## src/rtl/brq_pkg.sv

```systemverilog
// Shared types and constants for the branch resolution queue.
// Entry layout, statistic width and a pointer-wrap helper.
package brq_pkg;

    localparam int BRQ_DEF_ADDR_W = 16;
    localparam int BRQ_STAT_W     = 16;

    typedef struct packed {
        logic [BRQ_DEF_ADDR_W-1:0] addr;
        logic                      pred;
    } brq_entry_t;

    // Advance a circular pointer, wrapping at an arbitrary depth.
    function automatic int brq_wrap(input int p, input int depth);
        return (p == depth - 1) ? 0 : p + 1;
    endfunction

endpackage

```

## src/rtl/branch_resolution_queue.sv

```systemverilog
// In-order queue of predicted branches; resolves the oldest entry,
// pops on a correct prediction and flushes with a redirect on a miss.
module branch_resolution_queue
    import brq_pkg::*;
#(
    parameter int DEPTH      = 4,
    parameter int ADDR_WIDTH = 16
) (
    input  logic                       clk,
    input  logic                       rst_n,
    input  logic                       stall,
    input  logic                       push,
    input  logic [ADDR_WIDTH-1:0]      push_addr,
    input  logic                       push_pred,
    input  logic                       resolve,
    input  logic                       resolve_taken,
    output logic                       head_valid,
    output logic                       head_pred,
    output logic [ADDR_WIDTH-1:0]      head_addr,
    output logic                       full,
    output logic                       empty,
    output logic [$clog2(DEPTH+1)-1:0] count,
    output logic                       mispredict,
    output logic [ADDR_WIDTH-1:0]      redirect_addr,
    output logic                       overflow,
    output logic [BRQ_STAT_W-1:0]      mispredict_cnt
);

    localparam int CNT_W = $clog2(DEPTH + 1);
    localparam int PTR_W = $clog2(DEPTH);

    typedef struct packed {
        logic [ADDR_WIDTH-1:0] addr;
        logic                  pred;
    } entry_t;

    entry_t                r_mem [DEPTH];
    logic [PTR_W-1:0]      r_head;
    logic [PTR_W-1:0]      r_tail;
    logic [CNT_W-1:0]      r_count;
    logic                  r_overflow;
    logic                  r_mispredict;
    logic [ADDR_WIDTH-1:0] r_redirect;
    logic [BRQ_STAT_W-1:0] r_mis_cnt;

    entry_t           w_head_e;
    logic             w_full;
    logic             w_empty;
    logic             w_res_valid;
    logic             w_correct;
    logic             w_mis;
    logic             w_push_ok;
    logic             w_push_drop;
    logic [PTR_W-1:0] w_head_nxt;
    logic [PTR_W-1:0] w_tail_nxt;

    assign w_head_e    = r_mem[r_head];
    assign w_full      = (r_count == CNT_W'(DEPTH));
    assign w_empty     = (r_count == '0);
    assign w_res_valid = resolve && !w_empty;
    assign w_correct   = w_res_valid && (resolve_taken == w_head_e.pred);
    assign w_mis       = w_res_valid && (resolve_taken != w_head_e.pred);
    // A push alongside a miss is wrong-path work and is discarded.
    assign w_push_ok   = push && !w_mis && (!w_full || w_correct);
    assign w_push_drop = push && !w_mis && w_full && !w_correct;
    assign w_head_nxt  = PTR_W'(brq_wrap(int'(r_head), DEPTH));
    assign w_tail_nxt  = PTR_W'(brq_wrap(int'(r_tail), DEPTH));

    assign head_valid     = !w_empty;
    assign head_pred      = w_empty ? 1'b0 : w_head_e.pred;
    assign head_addr      = w_empty ? '0 : w_head_e.addr;
    assign full           = w_full;
    assign empty          = w_empty;
    assign count          = r_count;
    assign mispredict     = r_mispredict;
    assign redirect_addr  = r_redirect;
    assign overflow       = r_overflow;
    assign mispredict_cnt = r_mis_cnt;

    // Queue storage, pointers, occupancy and recovery state.
    always_ff @(posedge clk or negedge rst_n) begin
        if (!rst_n) begin
            for (int i = 0; i < DEPTH; i++) begin
                r_mem[i] <= '0;
            end
            r_head       <= '0;
            r_tail       <= '0;
            r_count      <= '0;
            r_overflow   <= 1'b0;
            r_mispredict <= 1'b0;
            r_redirect   <= '0;
            r_mis_cnt    <= '0;
        end else if (stall) begin
            r_mispredict <= 1'b0;
        end else begin
            r_mispredict <= w_mis;
            if (w_mis) begin
                r_redirect <= w_head_e.addr;
                r_head     <= '0;
                r_tail     <= '0;
                r_count    <= '0;
                if (r_mis_cnt != '1) begin
                    r_mis_cnt <= r_mis_cnt + 1'b1;
                end
            end else begin
                if (w_correct) begin
                    r_head <= w_head_nxt;
                end
                if (w_push_ok) begin
                    r_mem[r_tail] <= '{addr: push_addr, pred: push_pred};
                    r_tail        <= w_tail_nxt;
                end
                if (w_push_ok && !w_correct) begin
                    r_count <= r_count + 1'b1;
                end else if (!w_push_ok && w_correct) begin
                    r_count <= r_count - 1'b1;
                end
                if (w_push_drop) begin
                    r_overflow <= 1'b1;
                end
            end
        end
    end

endmodule

```

## config.mk

```make
export PLATFORM = asap7
export DESIGN_NAME = branch_resolution_queue
export DESIGN_NICKNAME = d
export VERILOG_FILES = /design/src/rtl/brq_pkg.sv /design/src/rtl/branch_resolution_queue.sv
export SDC_FILE = /design/constraint.sdc
export NUM_CORES = 1
export LEC_CHECK = 0
export BUFFER_PORTS_ARGS = -buffer_cell BUFx4_ASAP7_75t_R
export CAP_MARGIN = 0
export CORE_MARGIN = 2
export CORE_UTILIZATION = 47
export CORNER = BC
export CTS_CLUSTER_SIZE = 16
export DETAILED_ROUTE_END_ITERATION = 10
export PLACE_DENSITY = 0.68
export SLEW_MARGIN = 10
export SYNTH_ARGS = -nofsm -noshare
export SYNTH_HDL_FRONTEND = slang
export SYNTH_SLANG_ARGS = --single-unit
```

## constraint.sdc

```tcl
# times in ps, capacitances in fF
create_clock -name clk -period 310 [get_ports clk]
set_clock_uncertainty 10 [all_clocks]
set_input_delay 62 -clock clk [delete_from_list [all_inputs] [get_ports clk]]
set_output_delay 62 -clock clk [all_outputs]
set_load 1 [all_outputs]
```

-- Word-level counts from Yosys, hierarchy flattened
Index checks and enable logic that the tools add are counted.
- $add $sub $neg: 5
- $lt $le $gt $ge: 3
- equality and inequality tests: 6
- mux-type cells: 18
- bitwise logic cells: 4
- reductions and logical operators: 27
- operators with widths (cell ; count):
    bitwise mux 68 bit ; 1
    2-to-1 mux 17 bit ; 3
    binary-select mux 17 bit (select 2 bit) ; 1
    demux 17 bit (select 2 bit) ; 1
    adder 16 x 1 -> 16 bit, second input constant ; 1
    2-to-1 mux 16 bit ; 1
    != test 16 bit, second input constant ; 1
    2-to-1 mux 2 bit ; 6
    logical AND 1 bit ; 10
    2-to-1 mux 3 bit ; 3
    AND reduction 3 bit ; 3
    AND reduction 2 bit ; 4
    >= comparator 3 bit, second input constant ; 2
    inverter 2 -> 3 bit ; 2
    logical NOT 1 bit ; 5
    adder 2 x 1 -> 2 bit, second input constant ; 2
    equality test 2 x 1 -> 1 bit, second input constant ; 2
    nonzero test 2 bit ; 2
    adder 3 x 1 -> 3 bit, second input constant ; 1
    equality test 3 bit, second input constant ; 1
    logical NOT 3 bit ; 1
    less-than comparator 3 x 1 -> 1 bit, second input constant ; 1
    nonzero test 3 bit ; 1
    subtractor 3 x 1 -> 3 bit, second input constant ; 1
    5 further kinds ; 7
- register bits: 109
- output and inout port bits: 57
- logic and storage cells: 78

-- Longest topological paths before layout
Gate-level depths: netlist of the first run.
- depth after elaboration: 14
- gate-level depth with buffers: 9
- mapped depth without buffers: 7

-- Worst setup path after synthesis of the first run
OpenSTA, ideal clock, no wires.
- kind: register to output
- from: reg r_head[0]
- to: out head_addr[10]
- arrival time: 168.9 ps
- path slack: 69.1 ps
- stages on the path, launching flop included: 8
- buffers on the path: 3
- path through: DFFASRHQNx1 -> BUFx6f -> BUFx2 -> BUFx2 -> NOR2x1 -> AO21x1 -> AO21x1 -> AND2x2
- longest elaborated chain between the ends: 5
- ends and longest elaborated chain (element ; line ; text):
    start, declared ; branch_resolution_queue.sv:38 ; logic [PTR_W-1:0] r_head;
    start signal, assigned ; branch_resolution_queue.sv:107 ; r_head <= w_head_nxt;
    inverter 2 -> 3 bit (implied by the code) ; branch_resolution_queue.sv:57 ; assign w_head_e = r_mem[r_head];
    binary-select mux 17 bit (select 2 bit) ; branch_resolution_queue.sv:57 ;
    2-to-1 mux 17 bit (implied by the code) (2 in a row) ; branch_resolution_queue.sv:57 ;
    2-to-1 mux 16 bit ; branch_resolution_queue.sv:71 ; assign head_addr = w_empty ? '0 : w_head_e.addr;
    end, declared ; branch_resolution_queue.sv:19 ; output logic [ADDR_WIDTH-1:0] head_addr,
Every way passes these cells. The select of a mux whose other input is x is not followed.

-- Worst setup path in the final report of the first run
- from: reg r_head[0]
- to: out head_addr[11]
The elaborated chain is that of the path after synthesis.

==> flow_metrics.py, run 1 <==
metrics = {
    "place": {
        "place_congestion": 0.5763,
        "port_buffers": 79,
        "hpwlAfterDp_mm": 1.327,
        "pre_cts_ws_ps": 42.96,
    },
    "sta": {
        "hold_viol": 0,
        "worst_slack_ps": 7.392,
        "fmax_ghz": 3.305,
        "finalCritPeriodShare": 0.9762,
        "rsz0062_at_grt": "no",
        "tightest_slew_ps": 183.3,
        "maxSlewHeadroom": 0.4273,
        "fin_setup_tns_ps": 0,
        "setup_viol": 0,
        "drv_slew": 0,
        "period_needed_ps": 302.6,
        "whs_ps": 13.67,
    },
    "clocking": {
        "cts_tree": "built",
        "clk_pin_slew_ps": 22,
        "root_buffer": "BUFx4",
        "cts_sinks": 109,
        "clk_latency_ps": 51,
        "ctsHoldBuffers": 0,
        "clock_path_buffers": 2,
        "h-tree-depth": 3,
        "cts_buffers": 9,
    },
    "power_and_ir_drop": {
        "p_int_uw": 1842,
        "p_leak_uw": 0.05070,
        "p_comb_frac": 0.540,
        "p_per_area_nw_per_um2": 28790,
        "power_uw": 2930,
        "ir_worst_vdd_mv": 6.681,
        "seqPwrFrac": 0.356,
        "clkPwrFrac": 0.105,
        "sw_frac_of_total": 0.3713,
        "p_sw_uw": 1088,
    },
    "layout": {
        "drive_above_1_share": 0.2664,
        "final_core_util": 0.5722,
        "syn_to_final_growth_pct": 17.96,
        "n_antenna_cell": 0,
        "num-fill-cells": 944,
        "final_nets": 825,
    },
    "synthesis": {
        "synth_top_area_frac": 0.4789,
        "synth_cell_types": 35,
        "netlist_area_um2": 86.28,
        "yosysSeqAreaShare": 0.4789,
        "synth_top_cell_by_area": "DFFASRHQNx1",
        "synth.avg_cell_area_um2": 0.1359,
        "ys_ff_latch": 109,
        "synth_area_leaders": "DFFASRHQNx1 48%, AO21x1 11%, AND4x1 8.2%, INVx1 5.8%, BUFx2 2.9%",
        "yosysWarnings": 1,
        "syn_inst": 635,
    },
    "global_routing": {
        "grt_pass1_wl_mm": 3.026,
        "grtUsageTotal": 0.07615,
        "grt_max_degree": 75,
        "grt.overflow.total": 0,
        "grt_pass1_vias": 5633,
    },
    "detailed_routing": {
        "vias_per_cell": 7.054,
        "drc": 0,
        "ant_nets": 0,
        "vias": 6384,
        "firstDrtPassIters": 4,
        "drt-initial-drc-count": 206,
        "routed_wl_mm": 1.933,
        "wl_per_cell_um": 2.136,
    },
    "floorplanning": {
        "core_um2": 177.9,
        "io_pins": 80,
        "die-area_um2": 308.0,
        "die_w_um": 17.55,
        "start_util": 0.4850,
        "rows": 49,
        "die_height_um": 17.55,
    },
    "critical_path": {
        "r2r-end": "r_mem[3]$_DFFE_PN0P_",
        "reg2reg_slack_ps": 40,
        "cp_data_required_time_ps": 238,
        "end_kind": "output port",
        "crit_type": "reg2out",
        "worst_r2r_startpoint": "r_head[0]$_DFFE_PN0P_",
        "startpoint_type": "flop",
        "path_max_fanout": 34,
        "worstPathArrival_ps": 231,
        "reg2reg_depth": 8,
    },
    "run": {
        "cap_viol_max_count": 0,
    },
    "run_status": {
        "outcome": "completed",
    },
    "hold_path": {
        "hp-class": "in2async",
    },
}
worst max-delay path, cell delays in order, from the launching register on:
cell,delay [ps]
DFFASRHQNx1,54
BUFx10,28
NAND2x1,8
OA211x2,26
AO21x1,18
AND2x2,15
BUFx4,18
cells in the mapped netlist:
library cell and n:
BUFx2 34, OR4x2 4, OR3x2 1, BUFx3 6, AND4x2 3, OA31x2 1
AND2x4 1, OR4x1 5, INVx3 1, OAI21x1 3, NAND3x1 1, OA21x2 20
AO221x1 1, AND5x1 1, OA211x2 19, OR2x4 1, XNOR2x1 8, OR3x1 4
XNOR2x2 6, AO21x1 106, NAND2x1 23, OR2x2 18, AO211x2 2, OR5x1 1
AND3x1 9, AND4x1 69, DFFASRHQNx1 109, AND2x2 27, TIEHIx1 1, AND3x2 4
AOI21x1 4, INVx1 115, NOR2x1 23, BUFx6f 2, AOI211x1 2
placed cells by master (no fill, tap or decap), types with 3 or more instances in the layout:
cell	count
AND3x2	4
OR4x1	5
AO21x1	106
NAND2x1	23
BUFx6f	4
DFFASRHQNx1	109
AND4x2	3
OR3x1	4
INVx1	114
AOI21x1	4
OA21x2	20
AND4x1	69
OAI21x1	3
OA211x2	19
AND3x1	9
BUFx4	88
BUFx3	6
TIEHIx1	109
AND2x2	27
OR2x2	18
XNOR2x2	6
OR4x2	4
XNOR2x1	8
NOR2x1	23
cell families after synthesis:
group,share of synthesized area
AND/OR/NAND/NOR,0.2160
flip-flops,0.4789
AO/OA/AOI/OAI,0.1800
buffers and inverters,0.09733
XOR/XNOR,0.02737
other,0.0005069
stage by stage:
| stage | instances | area, µm² |
|---|---|---|
| floorplan | 743 | 91.01 |
| global placement | 888 | 99.80 |
| detailed placement | 888 | 99.80 |
| CTS | 905 | 101.7 |
| global route | 905 | 101.8 |
| finish | 905 | 101.8 |
worst max path at each step:
stage,startpoint,end,slack [ps],depth (start not counted)
2_1_floorplan,r_head[0]$_DFFE_PN0P_,head_addr[10],69,7
3_3_place_gp,r_head[0]$_DFFE_PN0P_,head_addr[7],46,6
3_5_place_dp,r_head[0]$_DFFE_PN0P_,head_addr[11],43,6
4_1_cts,r_head[0]$_DFFE_PN0P_,head_addr[11],10,6
5_1_grt,r_head[0]$_DFFE_PN0P_,head_addr[7],0.6,6
6_report,r_head[0]$_DFFE_PN0P_,head_addr[11],7,6
power groups by stage:
stage / clock network [µW] / registers [µW] / logic [µW]
detailed placement: 0 / 1060 / 1570
CTS: 308 / 1040 / 1590
floorplan: 0 / 1030 / 1180
global route: 322 / 1060 / 1660
finish: 306 / 1040 / 1580
global placement: 0 / 1060 / 1560
flip-flops by register name, summed over array words and instances (netlist names):
| register | count |
|---|---|
| r_tail | 2 |
| r_mem | 68 |
| r_head | 2 |
| overflow | 1 |
| mispredict_cnt | 16 |
| count | 3 |
| redirect_addr | 16 |
| mispredict | 1 |
cell type report:
cell class / instances / area, µm² / area share
tie cells: 109 / 4.768 / 0.04684
repair buffers: 90 / 9.375 / 0.09211
clock inverters: 2 / 0.1750 / 0.001719
well taps: 98 / 2.858 / 0.02808
multi-input cells: 367 / 36.52 / 0.3588
inverters: 116 / 5.118 / 0.05028
flip-flops and latches: 109 / 41.32 / 0.4060
clock buffers: 14 / 1.648 / 0.01619
routing by layer:
metal	wire, µm	vias to the layer above	share of wire	GRT usage
M2	742	3542	0.38	0.1848
M6	0	0	0	0
M4	193	67	0.10	0.02100
M7	0	-	0	0
M5	73	4	0.038	0.02136
M3	924	437	0.48	0.1457
M1	-	2334	-	-
timing repair:
item | in CTS | in global routing
setup endpoints to repair | 16 | 1
pin swaps | 0 | 0
setup buffers | 1 | 0
gates resized for setup | 1 | 1
Note: power is estimated with default switching activity, not from simulation.
==> run 2, diff against run 1 <==
==> constraint.sdc (replaced) <==
# times in ps, capacitances in fF
create_clock -name clk -period 340 [get_ports clk]
set_clock_uncertainty 10 [all_clocks]
set_input_delay 68 -clock clk [delete_from_list [all_inputs] [get_ports clk]]
set_output_delay 68 -clock clk [all_outputs]
set_load 1 [all_outputs]
==> run 2 against run 1 <==
Compared with the run above: total power decreased by 10%; die area unchanged; largest cell class unchanged; global-route usage decreased by 0.12 points.
==> flow_metrics.py, run 2 (synthesis gave the netlist of run 1 again) <==
metrics = {
    "run_status": {
        "outcome": "completed",
    },
    "detailed_routing": {
        "firstDrtPassIters": 4,
        "ant_nets": 0,
        "wl_per_cell_um": 2.105,
        "drt-initial-drc-count": 220,
        "drc": 0,
        "routed_wl_mm": 1.897,
        "vias_per_cell": 6.936,
        "vias": 6249,
    },
    "floorplanning": {
        "core_um2": 177.9,
        "io_pins": 80,
        "die_height_um": 17.55,
        "start_util": 0.4850,
        "rows": 49,
        "die_w_um": 17.55,
        "die-area_um2": 308.0,
    },
    "clocking": {
        "root_buffer": "BUFx4",
        "cts_resized": 0,
        "clk_latency_ps": 51,
        "clk_pin_slew_ps": 23,
        "clock_path_buffers": 2,
        "cts_tree": "built",
        "h-tree-depth": 3,
        "post-cts-setup-buffers": 0,
        "cts_sinks": 109,
        "ctsHoldBuffers": 0,
        "cts_buffers": 9,
    },
    "global_routing": {
        "grt_pass1_vias": 5735,
        "grtUsageTotal": 0.07492,
        "grt.overflow.total": 0,
        "grt_pass1_wl_mm": 2.978,
        "grt_max_degree": 110,
    },
    "layout": {
        "layout_commonest_cell": "INVx1",
        "syn_to_final_growth_pct": 17.30,
        "final_cell_mix": "115 x INVx1, 109 x DFFASRHQNx1, 109 x TIEHIx1",
        "drive_above_1_share": 0.2615,
        "final_nets": 821,
        "num-fill-cells": 984,
        "largest_register_ffs": 68,
        "n_antenna_cell": 0,
        "largest_register": "r_mem",
        "fin_cells": 901,
    },
    "sta": {
        "tightest_slew_ps": 123.3,
        "fmax_ghz": 3.049,
        "period_needed_ps": 327.9,
        "worst_slack_ps": 12.08,
        "drv_slew": 0,
        "fin_setup_tns_ps": 0,
        "maxSlewHeadroom": 0.6147,
        "hold_viol": 0,
        "setup_viol": 0,
        "rsz0062_at_grt": "no",
        "finalCritPeriodShare": 0.9645,
    },
    "critical_path": {
        "crit_chain": "INVx1 -> OA211x2 -> AO21x1 -> AND2x2 -> BUFx4",
        "crit_type": "reg2out",
        "worstPathArrival_ps": 250,
        "reg2reg_depth": 7,
        "cp_data_required_time_ps": 262,
        "slowest_stage": "OA211x2",
        "end_kind": "output port",
        "path_max_fanout": 19,
        "startpoint_type": "flop",
        "max_stage_delay_ps": 51,
    },
    "run": {
        "cap_viol_max_count": 0,
    },
    "place": {
        "port_buffers": 79,
        "hpwlAfterDp_mm": 1.259,
        "place_inst": 884,
        "pre_cts_ws_ps": 64.12,
        "place_congestion": 0.6024,
    },
    "power_and_ir_drop": {
        "p_per_area_nw_per_um2": 26050,
        "p_leak_uw": 0.05006,
        "ir_worst_vdd_mv": 5.899,
    },
    "hold_path": {
        "hp-class": "in2async",
    },
}
## run 2: cell count changes in the layout (fill, tap and decap cells not counted)
cell     change
BUFx16f      +1
BUFx6f       -2
BUFx12       -1
BUFx3        -2
BUFx10       -1
INVx5        +2
INVx2        -1
INVx1        +1
BUFx8        -1
## run 2: cell type report
| cell class | count | area, µm² | area share |
|---|---|---|---|
| clock buffer | 12 | 1.239 | 0.01224 |
| clock inverter | 4 | 0.3791 | 0.003745 |
| inverter | 116 | 5.103 | 0.05042 |
| multi-input combinational | 367 | 36.52 | 0.3608 |
| sequential | 109 | 41.32 | 0.4082 |
| tap | 98 | 2.858 | 0.02823 |
| tie | 109 | 4.768 | 0.04710 |
| timing repair buffer | 86 | 9.025 | 0.08917 |
## run 2: path summary, 6_finish.rpt
check | start | to | slack [ps]
max | r_head[1]$_DFFE_PN0P_ | head_addr[12] | 12
min | rst_n | redirect_addr[8]$_DFFE_PN0P_ | 19
max reg2reg | r_head[1]$_DFFE_PN0P_ | r_mem[8]$_DFFE_PN0P_ | 52
min reg2reg | overflow$_DFFE_PN0P_ | overflow$_DFFE_PN0P_ | 27
max in group asynchronous | rst_n | r_mem[51]$_DFFE_PN0P_ | 227
min in group clk | stall | overflow$_DFFE_PN0P_ | 26
## run 2: where the power goes
part	total [µW]	switching [µW]	internal [µW]
Sequential	944	145	800
Clock	256	163	93.1
Combinational	1440	686	750
## run 2: through the flow
stage,util,hold slack (ps),power (µW),area (µm²)
2_1_floorplan,-,25.89,2015,91.01
3_3_place_gp,0.5581,26.98,2380,99.28
3_5_place_dp,0.5581,27.38,2400,99.28
4_1_cts,0.5672,23.68,2648,100.9
5_1_grt,0.5690,19.00,2739,101.2
6_report,0.5690,19.35,2637,101.2
## run 2: routing by layer
metal	track usage	wire, µm	up-vias
M7	0	0	-
M6	0	2	0
M5	0.02307	71	2
M4	0.01844	190	82
M3	0.1515	937	431
M2	0.1723	695	3410
M1	-	-	2324
## run 2: worst max-delay path: cells and delay by family (launching register included)
family,cells,cell delay [ps]
simple gates,1,17
compound gates,2,73
buf+inv,2,62
flops,1,45
==> run 3, diff against run 2 <==
--- a/config.mk
+++ b/config.mk
@@ -12,7 +12,7 @@
 export CORNER = BC
 export CTS_CLUSTER_SIZE = 16
 export DETAILED_ROUTE_END_ITERATION = 10
-export PLACE_DENSITY = 0.68
+export PLACE_DENSITY = 0.71
 export SLEW_MARGIN = 10
 export SYNTH_ARGS = -nofsm -noshare
 export SYNTH_HDL_FRONTEND = slang
==> constraint.sdc (replaced) <==
# times in ps, capacitances in fF
create_clock -name clk -period 290 [get_ports clk]
set_clock_uncertainty 10 [all_clocks]
set_input_delay 58 -clock clk [delete_from_list [all_inputs] [get_ports clk]]
set_output_delay 58 -clock clk [all_outputs]
set_load 1 [all_outputs]
==> run 3 against run 2 <==
Compared with the run above: global-route usage up 0.31 points; core utilization up 1.8 points; total power up 24%.
==> flow_metrics.py, run 3 (synthesis gave the netlist of run 1 again) <==
metrics = {
    "run_status": {
        "outcome": "completed",
    },
    "critical_path": {
        "crit_family": "buffers and inverters",
        "crit_chain": "BUFx3 -> BUFx12f -> NAND2x1 -> OA211x2 -> AO21x2 -> AND2x2 -> BUFx4f",
        "max_stage_delay_ps": 48,
        "worstPathArrival_ps": 221,
        "path_max_fanout": 5,
        "crit_buf_inv": 3,
        "startpoint_type": "flop",
        "cp_data_required_time_ps": 222,
        "slowest_stage": "DFFASRHQNx1",
        "crit_type": "reg2out",
        "end_kind": "output port",
    },
    "layout": {
        "layout_commonest_cell": "INVx1",
        "fin_area_um2": 104.4,
        "syn_to_final_growth_pct": 21.00,
        "fin_cells": 915,
        "num-fill-cells": 1002,
        "final_nets": 836,
        "final_cell_mix": "114 x INVx1, 109 x DFFASRHQNx1, 109 x TIEHIx1",
        "n_antenna_cell": 0,
        "largest_register_ffs": 68,
        "drive_above_1_share": 0.2889,
        "largest_register": "r_mem",
    },
    "global_routing": {
        "grt_pass1_wl_mm": 3.084,
        "grtUsageTotal": 0.07801,
        "grt.overflow.total": 0,
        "grt_pass1_vias": 5828,
        "grt_max_degree": 60,
    },
    "power_and_ir_drop": {
        "clkPwrFrac": 0.095,
        "sw_frac_of_total": 0.3765,
        "seqPwrFrac": 0.341,
        "p_comb_frac": 0.564,
        "p_int_uw": 2041,
        "p_leak_uw": 0.05354,
        "p_per_area_nw_per_um2": 31350,
        "p_sw_uw": 1232,
        "ir_worst_vdd_mv": 5.793,
    },
    "sta": {
        "fin_setup_tns_ps": 0,
        "finalCritPeriodShare": 0.9964,
        "tightest_slew_ps": 121.4,
        "maxSlewHeadroom": 0.6206,
        "period_needed_ps": 289.0,
        "whs_ps": 8.566,
        "hold_viol": 0,
        "fmax_ghz": 3.461,
        "drv_slew": 0,
        "rsz0062_at_grt": "yes",
        "worst_slack_ps": 1.040,
        "setup_viol": 0,
    },
    "floorplanning": {
        "io_pins": 80,
        "core_um2": 177.9,
        "start_util": 0.4850,
        "rows": 49,
        "die_w_um": 17.55,
        "die_height_um": 17.55,
        "die-area_um2": 308.0,
    },
    "clocking": {
        "root_buffer": "BUFx4",
        "h-tree-depth": 3,
        "clk_pin_slew_ps": 26,
        "cts_sinks": 109,
        "clock_path_buffers": 2,
        "cts_buffers": 9,
        "cts_tree": "built",
        "clk_latency_ps": 51,
    },
    "place": {
        "place_congestion": 0.5704,
        "hpwlAfterDp_mm": 1.323,
        "post_dp_cell_area_um2": 100.1,
        "port_buffers": 79,
        "pre_cts_ws_ps": 30.72,
        "place_inst": 891,
    },
    "detailed_routing": {
        "firstDrtPassIters": 4,
        "ant_nets": 0,
        "wl_per_cell_um": 2.178,
        "vias": 6457,
        "drt-initial-drc-count": 213,
        "routed_wl_mm": 1.993,
        "vias_per_cell": 7.057,
        "drc": 0,
    },
    "hold_path": {
        "hp-class": "in2async",
    },
    "run": {
        "cap_viol_max_count": 0,
    },
}
-- run 3: changes by cell type in the layout (fill, tap and decap cells not counted), moves of 2 or more --
cell	delta
BUFx4	-14
AO21x1	-2
NAND2x1	-9
AO21x2	+2
BUFx3	+5
NAND2x2	+9
BUFx12f	+2
BUFx2	-2
BUFx4f	+6
BUFx6f	+17
-- run 3: worst paths after layout --
kind                       cells after the start  slack, ps                  start                      endpoint
max                                            7          1  r_head[0]$_DFFE_PN0P_                 head_addr[13]
min in group clk                               3         15                  stall          overflow$_DFFE_PN0P_
max reg2reg                                    8         22  r_head[0]$_DFFE_PN0P_         r_mem[12]$_DFFE_PN0P_
max in group asynchronous                      2        181                  rst_n         r_head[1]$_DFFE_PN0P_
min                                            1          9                  rst_n  redirect_addr[9]$_DFFE_PN0P_
min reg2reg                                    1         28   overflow$_DFFE_PN0P_          overflow$_DFFE_PN0P_
-- run 3: through the flow --
step,total power (µW),util
floorplan,2363,-
global placement,2801,0.5625
detailed placement,2828,0.5625
CTS,3188,0.5793
global route,3386,0.5869
finish,3273,0.5869
-- run 3: worst reg2reg max path: stages, from the launching register on --
cell and delay [ps]:
DFFASRHQNx1 48, BUFx3 23, BUFx3 18, INVx3 9
AOI211x1 20, OA21x2 27, OA21x2 25, OR4x2 57
AOI21x1 19
-- run 3: layout make-up --
class | instances | area [µm²] | area share
flip-flops and latches | 109 | 41.32 | 0.3958
multi-input cells | 367 | 37.08 | 0.3551
repair buffers | 101 | 11.42 | 0.1093
inverters | 116 | 5.118 | 0.04902
tie cells | 109 | 4.768 | 0.04566
well taps | 98 | 2.858 | 0.02737
clock buffers | 11 | 1.268 | 0.01215
clock inverters | 4 | 0.5832 | 0.005586
-- run 3: layer usage --
metal / vias to the layer above / GRT usage / routed length (µm)
M2: 3561 / 0.1764 / 699
M7: - / 0 / 0
M1: 2353 / - / -
M6: 0 / 0 / 0
M4: 62 / 0.01614 / 214
M5: 2 / 0.02373 / 65
M3: 479 / 0.1627 / 1014
-- run 3: power by group through the flow --
stage	Clock [µW]	Combinational [µW]	Sequential [µW]
floorplan	0	1260	1100
global placement	0	1680	1120
detailed placement	0	1700	1130
CTS	312	1770	1110
global route	327	1930	1130
finish	311	1850	1120
-- run 3: repair_timing --
item / CTS / global route
gates resized for setup: 13 / 39
setup endpoints to repair: 16 / 16
hold buffers: 0 / 0
pin swaps: 1 / 17
setup buffers: 3 / 1
gates cloned: 4 / 1
